<file path="src/rtl/operand_sequencer.sv">
// operand_sequencer: serial operand loader and result return stage for the
// multi-cycle add/sub datapath. Collects a, b, c, d (plus mode) over a byte
// stream, pulses start, waits for the datapath's done edge or a timeout, and
// hands the result back over a valid/ready handshake.
module operand_sequencer #(
  parameter int TIMEOUT = 64,
  parameter int CNT_W   = 8
) (
  input  logic       clock,
  input  logic       reset,
  input  logic       in_valid,
  output logic       in_ready,
  input  logic [7:0] in_data,
  input  logic       in_mode,
  output logic [7:0] a,
  output logic [7:0] b,
  output logic [7:0] c,
  output logic [7:0] d,
  output logic       mode,
  output logic       start,
  input  logic       done,
  input  logic [7:0] result,
  output logic       out_valid,
  input  logic       out_ready,
  output logic [7:0] out_data,
  output logic       out_error,
  output logic       busy
);

  typedef enum logic [1:0] {
    S_LOAD   = 2'd0,
    S_ISSUE  = 2'd1,
    S_WAIT   = 2'd2,
    S_OUTPUT = 2'd3
  } state_t;

  localparam logic [CNT_W-1:0] CNT_LAST = CNT_W'(TIMEOUT - 1);
  localparam logic [CNT_W-1:0] CNT_ONE  = CNT_W'(1);

  state_t           state, state_n;
  logic [1:0]       idx, idx_n;
  logic [7:0]       a_n, b_n, c_n, d_n;
  logic             mode_n;
  logic             start_n;
  logic             out_valid_n;
  logic [7:0]       out_data_n;
  logic             out_error_n;
  logic             busy_n;
  logic [CNT_W-1:0] cnt, cnt_n, cnt_inc;
  logic             done_q;
  logic             done_edge;

  // Only a fresh low-to-high transition of done counts as completion.
  assign done_edge = done & ~done_q;
  assign cnt_inc   = cnt + CNT_ONE;

  // Operand bytes are accepted only while loading.
  assign in_ready = (state == S_LOAD);

  // Next-state and next-output computation; every register holds by default.
  always_comb begin
    state_n     = state;
    idx_n       = idx;
    a_n         = a;
    b_n         = b;
    c_n         = c;
    d_n         = d;
    mode_n      = mode;
    out_valid_n = out_valid;
    out_data_n  = out_data;
    out_error_n = out_error;
    cnt_n       = cnt;

    unique case (state)
      S_LOAD: begin
        if (in_valid) begin
          unique case (idx)
            2'd0: begin
              a_n    = in_data;
              mode_n = in_mode;
            end
            2'd1: b_n = in_data;
            2'd2: c_n = in_data;
            2'd3: d_n = in_data;
          endcase
          if (idx == 2'd3) begin
            idx_n   = 2'd0;
            state_n = S_ISSUE;
          end else begin
            idx_n = idx + 2'd1;
          end
        end
      end

      S_ISSUE: begin
        cnt_n   = '0;
        state_n = S_WAIT;
      end

      S_WAIT: begin
        cnt_n = cnt_inc;
        // A done edge takes priority over a timeout landing in the same cycle.
        if (done_edge) begin
          out_data_n  = result;
          out_error_n = 1'b0;
          out_valid_n = 1'b1;
          state_n     = S_OUTPUT;
        end else if (cnt_inc == CNT_LAST) begin
          out_data_n  = '0;
          out_error_n = 1'b1;
          out_valid_n = 1'b1;
          state_n     = S_OUTPUT;
        end
      end

      S_OUTPUT: begin
        if (out_ready) begin
          out_valid_n = 1'b0;
          state_n     = S_LOAD;
        end
      end

      default: state_n = S_LOAD;
    endcase

    // start and busy are registered from the upcoming state so they line up
    // with the state they describe without any combinational output path.
    start_n = (state_n == S_ISSUE);
    busy_n  = !((state_n == S_LOAD) && (idx_n == 2'd0));
  end

  // State, operand and result registers with asynchronous reset.
  always_ff @(posedge clock or posedge reset) begin
    if (reset) begin
      state     <= S_LOAD;
      idx       <= '0;
      a         <= '0;
      b         <= '0;
      c         <= '0;
      d         <= '0;
      mode      <= 1'b0;
      start     <= 1'b0;
      out_valid <= 1'b0;
      out_data  <= '0;
      out_error <= 1'b0;
      busy      <= 1'b0;
      cnt       <= '0;
    end else begin
      state     <= state_n;
      idx       <= idx_n;
      a         <= a_n;
      b         <= b_n;
      c         <= c_n;
      d         <= d_n;
      mode      <= mode_n;
      start     <= start_n;
      out_valid <= out_valid_n;
      out_data  <= out_data_n;
      out_error <= out_error_n;
      busy      <= busy_n;
      cnt       <= cnt_n;
    end
  end

  // done history for edge detection, tracked in every state.
  always_ff @(posedge clock or posedge reset) begin
    if (reset) begin
      done_q <= 1'b0;
    end else begin
      done_q <= done;
    end
  end

endmodule

</file>
<file path="config.mk">
export PLATFORM = ihp-sg13g2
export DESIGN_NAME = operand_sequencer
export DESIGN_NICKNAME = d
export VERILOG_FILES = /design/src/rtl/operand_sequencer.sv
export SDC_FILE = /design/constraint.sdc
export NUM_CORES = 1
export LEC_CHECK = 0
export BUFFER_PORTS_ARGS = -buffer_cell sg13g2_buf_2
export CORE_MARGIN = 18
export CORE_UTILIZATION = 50
export DETAILED_ROUTE_END_ITERATION = 16
export PLACE_DENSITY_LB_ADDON = 0.25
export SLEW_MARGIN = 10
export SYNTH_ARGS = -nofsm -noshare
export SYNTH_HDL_FRONTEND = slang
export SYNTH_SLANG_ARGS = --single-unit
</file>
<file path="constraint.sdc">
create_clock -name clock -period 2.1 [get_ports clock]
set_input_delay 0.42 -clock clock [delete_from_list [all_inputs] [get_ports clock]]
set_output_delay 0.42 -clock clock [all_outputs]
set_load 0.01 [all_outputs]
</file>
==> qor.yml, run 1 <==
run:
  maxCapViolations: 0
sta:
  hold_viol: 0
  min_period_ns: 1.26
  rsz0062_at_grt: "no"
  setup_tns_ns: 0
  layout_setup_ws_ns: 0.838
  drv_fanout: 1
  tightest_slew_ns: 0.602
  slew_viol_final: 0
  relSlewSlack: 0.760
  hold_ws_ns: 0.191
  setup_viol: 0
  fmax_mhz: 792
  worst_clock_skew_ns: 0.00568
  timing.final.crit_share: 0.601
clock_tree:
  cts_setup_buffers: 0
  hold_buffers: 0
  path_clk_slew_ns: 0.03
  cts_tree: "done"
  clk_latency_ns: 0.33
  cts-root-buf: "buf_4"
  htreeDepth: 4
  clock-sinks: 58
  ctsLongestPathBuffers: 2
  cts_resized: 0
  cts_made_buffers: 17
route:
  wire_per_inst_um: 25.4
  totalWireLength_um: 7790
  first_iter_violations: 101
  dr.pass1.iters: 4
  drt-metal2-wl_um: 4310
  viasPerCell: 5.71
  metal3WireLength_um: 3430
  num_vias: 1748
  wl_metal4_um: 53
  drc: 0
  ant_nets: 0
critical_path:
  cpMaxStageDelayCell: "nand4_1"
  reg2reg_to: "c[6]"
  reg2reg_setup_slack_ns: 0.84
  crit_buf_inv: 0
  path_class: "flop to flop"
  crit_fanout: 8
  critPathLaunchType: "flop"
  critPathCaptureType: "flop"
  r2r-start: "state[0]"
  ff2ff_path_depth: 3
  path_cells: "nor2_2 > nand4_1 > mux2_1"
  critPathTopFamily: "simple AND/OR/NAND/NOR gates"
  cp.arrival_ns: 1.47
  worstPathRequired_ns: 2.30
  cpPeakStageDelay_ns: 0.55
logic_synthesis:
  synth_area_leaders: "dfrbpq_1 (63%), mux2_1 (13%), o21ai_1 (4.5%)"
  yosysWarnings: 1
  synth_nets: 229
  yosys.area.top_type: "dfrbpq_1"
  yosysUniqueCellTypes: 25
  synthTopCellsByCount: "dfrbpq_1 (58), mux2_1 (33), o21ai_1 (22), inv_1 (16), nand2_1 (14)"
  ys_ff_latch: 58
  synth_area_mm2: 0.00448
  synth_top_cell_area_share: 0.635
  ys.flop_type: "dfrbpq_1"
  synth.most_common_cell: "dfrbpq_1"
  syn_avg_cell_area_um2: 21.6
  ys_seq_area_frac: 0.635
  syn_inst: 207
grt:
  grt_pass1_vias: 1839
  grt_use_total: 0.0662
  grt_pass1_wl_um: 12200
  antenna_found_initial: 0
  grt_max_degree: 17
  grt_overflow: 0
cells_and_area:
  fin_nets: 324
  nFillCells: 415
  syn2layout_area_growth_pct: 23.8
  diodes: 0
  finalNonFillerCells: 306
  drive_gt1_frac: 0.291
pwr:
  power_density_mw_per_mm2: 740
  ir_drop_v: 0.00866
  total_power_uw: 4100
  p_leak_uw: 0.227
die:
  core-area_mm2: 0.00853
  tap-cell-count: 0
  die_h_um: 131
  start_util: 0.525
  num_rows: 24
  fp.dieW_um: 131
  num_io_pins: 68
  die_area_mm2: 0.0171
run_status:
  violations: "max-fanout violations"
  status: "complete, but fails checks"
min_path:
  hp-start: "done"
  hp-class: "input port to flop"
  hold_path_end: "done_q"
  min_path_cells: 1
placement:
  dp_hpwl_um: 5970
  io_buffer_count: 67
  dp_slack_ns: 0.703
  dp.cells: 283
  gp_congestion: 0.532
## per-layer routing
layer | GRT usage | vias to the layer above | part of all wire
Metal5 | 0 | - | 0
Metal2 | 0.165 | 784 | 0.55
Metal4 | 0.000550 | 0 | 0.0068
Metal3 | 0.106 | 12 | 0.44
Metal1 | - | 952 | -
## worst reg2reg max path: cells and delay by family (launching register included)
family | cells | stage delay (ns)
DFF | 1 | 0.19
muxes | 1 | 0.25
and+or+nand+nor | 2 | 0.70
## kinds of logic after synthesis
group / count (synthesis) / synth area share
AOI/OAI and AO/OA: 29 / 0.0604
and+or+nand+nor: 60 / 0.123
muxes: 33 / 0.134
buffers and inverters: 25 / 0.0421
DFF: 58 / 0.635
xor gates and xnor gates: 2 / 0.00648
## per-stage QoR
stage,util,area (um^2)
after global placement,0.600,5120
after detailed placement,0.600,5120
after global routing,0.649,5540
final,0.649,5540
after floorplan,-,4480
after CTS,0.649,5540
## area by class of cell
cell class	count	area (um^2)	share of cell area
flip-flops and latches	58	2840	0.513
repair buffers	85	742	0.134
multi-input cells	124	1450	0.261
clock inverters	6	32.7	0.00589
inverters	16	87.1	0.0157
clock buffers	17	392	0.0707
## report_power, final
group          switching, uW  total (uW)  internal [uW]
Clock                    305         886            581
Combinational            434         913            478
Sequential               175        2300           2130
Total                    915        4100           3190
## how the worst max path moves through the flow
stage | startpoint | end | slack (ns) | cells after the start
2_1_floorplan | reset | a[0] | 0.46 | 1
3_3_place_gp | in_valid | d[7] | 0.71 | 4
3_5_place_dp | in_valid | c[6] | 0.70 | 3
4_1_cts | state[0] | d[7] | 0.81 | 4
5_1_grt | state[1] | c[6] | 0.68 | 3
6_report | state[0] | c[6] | 0.84 | 3
## cells in the final DEF, fill, tap and decap left out, types with 3 or more instances in the layout
master	count
buf_2	69
mux2_1	33
nor2_1	5
a21oi_1	5
dfrbpq_1	58
buf_8	16
nand2b_1	7
and2_1	3
nand2_1	14
buf_1	16
nor3_1	5
nand4_1	5
nor2b_1	4
inv_1	22
o21ai_1	22
nand3_1	7
## sequential cells by signal (all words and copies together), names as in the netlist
name and cells:
idx 2, mode 1, c 8, state 2, b 8, out_data 8, done_q 1, a 8
d 8, busy 1, out_valid 1, cnt 8, out_error 1, start 1
Power figures use the tool's default switching activity.
==> run 2: changes to the inputs <==
- CORE_UTILIZATION: 50 -> 48
- clock period: 2.1 -> 1.1 ns (I/O delays scaled with it)
==> run 2 against run 1 <==
  * Critical path type is now flop to output pin
  * Sequential share of layout area fell by 1.3 points
  * The run still ends with max-fanout violations unresolved
  * First-iteration DRC count unchanged
  * Final cell count increased by 4.6%
  * Sequential power rose by 92%
  * Wire length grew 4.4%
  * Largest cell class unchanged
  * Critical endpoint is now in_ready
  * Global-route usage up 0.081 points
==> qor.yml, run 2 (synthesis gave the netlist of run 1 again) <==
die:
  num_rows: 25
  num_io_pins: 68
  fp.dieW_um: 133
  die_area_mm2: 0.0176
  start_util: 0.494
  die_h_um: 133
  tap-cell-count: 0
  core-area_mm2: 0.00907
critical_path:
  path_cells: "nor2_2 > buf_2"
  critPathLaunchType: "flop"
  critPathTopFamily: "flip-flops"
  cpPeakStageDelay_ns: 0.20
  crit_cells: 2
  cp.arrival_ns: 0.80
  worstPathRequired_ns: 0.88
  path_class: "flop to output pin"
  ff2ff_path_depth: 5
  cpMaxStageDelayCell: "dfrbpq_1"
  crit_buf_inv: 1
  crit_fanout: 7
  critPathCaptureType: "output pin"
sta:
  worst_clock_skew_ns: 0.00389
  drv_fanout: 1
  slew_viol_final: 0
  setup_viol: 0
  timing.final.crit_share: 0.929
  relSlewSlack: 0.911
  fmax_mhz: 978
  hold_viol: 0
  setup_tns_ns: 0
  tightest_slew_ns: 0.223
  min_period_ns: 1.02
grt:
  grt_pass1_wl_um: 12600
  grt_use_total: 0.0670
  grt_pass1_vias: 1898
  antenna_found_initial: 0
  grt_max_degree: 17
  grt_overflow: 0
clock_tree:
  cts_made_buffers: 17
  path_clk_slew_ns: 0.03
  cts_tree: "done"
  clk_latency_ns: 0.33
  ctsLongestPathBuffers: 2
  clock-sinks: 58
  cts-root-buf: "buf_4"
  htreeDepth: 4
pwr:
  power_density_mw_per_mm2: 1390
  ir_drop_v: 0.0114
  p_leak_uw: 0.248
placement:
  dp.cells: 293
  gp_congestion: 0.507
  io_buffer_count: 67
  dp_hpwl_um: 6110
cells_and_area:
  diodes: 0
  final_cell_mix: "buf_2 (77), dfrbpq_1 (57), mux2_1 (33)"
  final_common_cell: "buf_2"
  syn2layout_area_growth_pct: 27.2
  finalNonFillerCells: 320
  fin_nets: 338
  drive_gt1_frac: 0.316
run_status:
  violations: "max-fanout violations"
  status: "complete, but fails checks"
min_path:
  hp-class: "input port to flop"
  min_path_cells: 3
route:
  totalWireLength_um: 8130
  drc: 0
  wire_per_inst_um: 25.4
  first_iter_violations: 101
  num_vias: 1780
  viasPerCell: 5.56
  dr.pass1.iters: 4
  ant_nets: 0
run:
  maxCapViolations: 0
run 2: cell count changes in the layout (fill, tap and decap cells not counted):
cell           change
inv_1              -1
buf_1              +3
buf_4              +1
dfrbpq_2           +1
buf_2              +8
dfrbpq_1           -1
inv_2              +1
buf_8              +1
dlygate4sd3_1      +1
run 2: power breakdown:
part / switching (uW) / internal [uW] / total, uW
clock network: 601 / 1110 / 1710
logic: 823 / 968 / 1790
registers: 346 / 4060 / 4410
run 2: what timing repair did:
item,4_1_cts,5_1_grt
hold buffers,1,0
setup endpoints to repair,1,21
pin swaps,0,2
endpoints found under the hold margin,1,0
gates resized for setup,0,4
setup buffers,0,4
run 2: cell type report:
| class | instances | area [um^2] |
|---|---|---|
| clock inverters | 6 | 32.7 |
| clock buffers | 17 | 392 |
| flip-flops and latches | 58 | 2840 |
| inverters | 16 | 88.9 |
| fillers | 459 | 3380 |
| repair buffers | 99 | 891 |
| multi-input cells | 124 | 1450 |
run 2: path summary, 6_finish.rpt:
kind	startpoint	to	slack (ns)
worst max-delay path	state[1]	in_ready	0.08
min in group asynchronous	reset	c[3]	0.13
worst min-delay path	result[7]	out_data[7]	0.05
worst min register to register	out_data[3]	out_data[3]	0.29
max in group asynchronous	reset	a[3]	0.61
worst max register to register	state[1]	c[0]	0.09
run 2: through the flow:
stage / utilization / area [um^2] / power [uW] / setup WS, ns / hold WS, ns
3_5_place_dp: 0.575 / 5210 / 6230 / 0.0789 / 0.291
3_3_place_gp: 0.575 / 5210 / 6190 / 0.109 / 0.282
6_report: 0.628 / 5700 / 7910 / 0.0777 / 0.0502
4_1_cts: 0.623 / 5650 / 7960 / 0.00296 / 0.0420
2_1_floorplan: - / 4480 / 5400 / 0.0559 / 0.252
5_1_grt: 0.628 / 5700 / 8340 / -0.000110 / 0.0285
run 2: per-layer routing:
metal / global-route usage / routed length, um
Metal2: 0.178 / 4610
Metal3: 0.0989 / 3420
Metal4: 0.00108 / 97
Metal5: 0 / 0
run 2: worst min-delay path: stages:
cell and delay (ns):
buf_2 0.06, nand2_1 0.03, o21ai_1 0.04
==> run 3: changes to the inputs <==
- BUFFER_PORTS_ARGS: -buffer_cell sg13g2_buf_2 -> -buffer_cell sg13g2_buf_4
==> run 3 against run 2 <==
  * The run still ends with max-fanout violations unresolved
  * Sequential power is 1% higher
  * Clock skew is 0.00052 ns higher
  * Non-clock buffer count is 1 higher
  * Setup slack worse by 0.013 ns
  * Clock-buffer cell count stayed put
  * Largest cell class unchanged
  * Fmax is 1.3% lower
  * Worst hold slack better by 0.00066 ns
  * Final area is 7.1% higher
  * Clock power hardly changed
  * Register-to-register slack hardly changed
  * Die area stayed put
==> qor.yml, run 3 (synthesis gave the netlist of run 1 again) <==
critical_path:
  critPathLaunchType: "flop"
  critPathCaptureType: "output pin"
  worstPathRequired_ns: 0.88
  path_class: "flop to output pin"
  ff2ff_path_depth: 5
  cp.arrival_ns: 0.82
  crit_fanout: 4
  cpPeakStageDelay_ns: 0.19
  path_cells: "nor2_2 > buf_8 > buf_4"
  cpMaxStageDelayCell: "dfrbpq_2"
pwr:
  ir_drop_v: 0.0109
  p_leak_uw: 0.238
  power_density_mw_per_mm2: 1360
run_status:
  violations: "max-fanout violations"
  status: "complete, but fails checks"
cells_and_area:
  final_cell_mix: "buf_4 (70), dfrbpq_1 (53), mux2_1 (33)"
  drive_gt1_frac: 0.315
  multi_input_area_mm2: 0.00145
  final_common_cell: "buf_4"
  nFillCells: 423
  regArea_mm2: 0.00285
  diodes: 0
  fin_nets: 339
  syn2layout_area_growth_pct: 36.3
  finalNonFillerCells: 321
route:
  wire_per_inst_um: 25.5
  viasPerCell: 5.51
  totalWireLength_um: 8170
  num_vias: 1769
  ant_nets: 0
  drc: 0
  first_iter_violations: 99
  dr.pass1.iters: 4
sta:
  setup_viol: 0
  min_period_ns: 1.04
  setup_tns_ns: 0
  timing.final.crit_share: 0.941
  tightest_slew_ns: 0.263
  hold_viol: 0
  slew_viol_final: 0
  relSlewSlack: 0.895
  hold_ws_ns: 0.0508
  rsz0062_at_grt: "yes"
  worst_clock_skew_ns: 0.00441
  drv_fanout: 1
  fmax_mhz: 966
clock_tree:
  cts_made_buffers: 17
  ctsLongestPathBuffers: 2
  htreeDepth: 4
  clk_latency_ns: 0.33
  cts-root-buf: "buf_4"
  path_clk_slew_ns: 0.03
  cts_tree: "done"
  clock-sinks: 58
placement:
  gp_congestion: 0.510
  dp.cells: 293
  dp_hpwl_um: 6360
  io_buffer_count: 67
die:
  core-area_mm2: 0.00907
  num_io_pins: 68
  fp.dieW_um: 133
  tap-cell-count: 0
  start_util: 0.494
  die_h_um: 133
  die_area_mm2: 0.0176
  num_rows: 25
grt:
  grt_use_total: 0.0690
  antenna_found_initial: 0
  grt_overflow: 0
  grt_pass1_vias: 1919
  grt_pass1_wl_um: 13000
  grt_max_degree: 17
run:
  maxCapViolations: 0
min_path:
  min_path_cells: 3
  hp-class: "input port to flop"
-- run 3: final cells by class --
class                   instances  area share
repair buffers                100       0.211
clock inverters                 6     0.00535
flip-flops and latches         58       0.467
inverters                      16      0.0146
clock buffers                  17      0.0642
multi-input cells             124       0.237
-- run 3: worst max-delay path, delay by kind of cell (launching register included) --
kind / cells / cell delay (ns)
and+or+nand+nor: 1 / 0.11
buffers and inverters: 2 / 0.20
DFF: 1 / 0.19
-- run 3: repair_timing --
item | in CTS | in global routing
gates resized for setup | 2 | 7
setup buffers | 2 | 2
pin swaps | 1 | 3
hold buffers | 1 | 0
endpoints found under the hold margin | 1 | 0
setup endpoints to repair | 1 | 26
-- run 3: final timing paths --
kind	end	start	slack, ns
max	in_ready	state[0]	0.06
min	out_data[2]	result[2]	0.05
max reg2reg	c[2]	state[0]	0.08
min reg2reg	out_data[2]	out_data[2]	0.30
max in group asynchronous	c[4]	reset	0.62
min in group asynchronous	out_data[7]	reset	0.17
-- run 3: through the flow --
step | setup WS [ns] | instance area, um^2 | utilization | total power (uW)
3_3_place_gp | 0.109 | 5600 | 0.617 | 6540
5_1_grt | -0.00728 | 6100 | 0.673 | 8750
4_1_cts | 0.0191 | 6070 | 0.669 | 8370
2_1_floorplan | 0.0559 | 4480 | - | 5400
6_report | 0.0646 | 6100 | 0.673 | 8300
3_5_place_dp | 0.0790 | 5600 | 0.617 | 6600
-- run 3: per-layer routing --
metal | vias up | track usage | routed length (um)
Metal4 | 0 | 0 | 47
Metal2 | 766 | 0.175 | 4510
Metal5 | - | 0 | 0
Metal3 | 20 | 0.109 | 3620
Metal1 | 983 | - | -
-- run 3: power by group --
part	total, uW	internal, uW	switching, uW
logic	2140	1300	839
clock network	1700	1110	591
registers	4460	4070	388
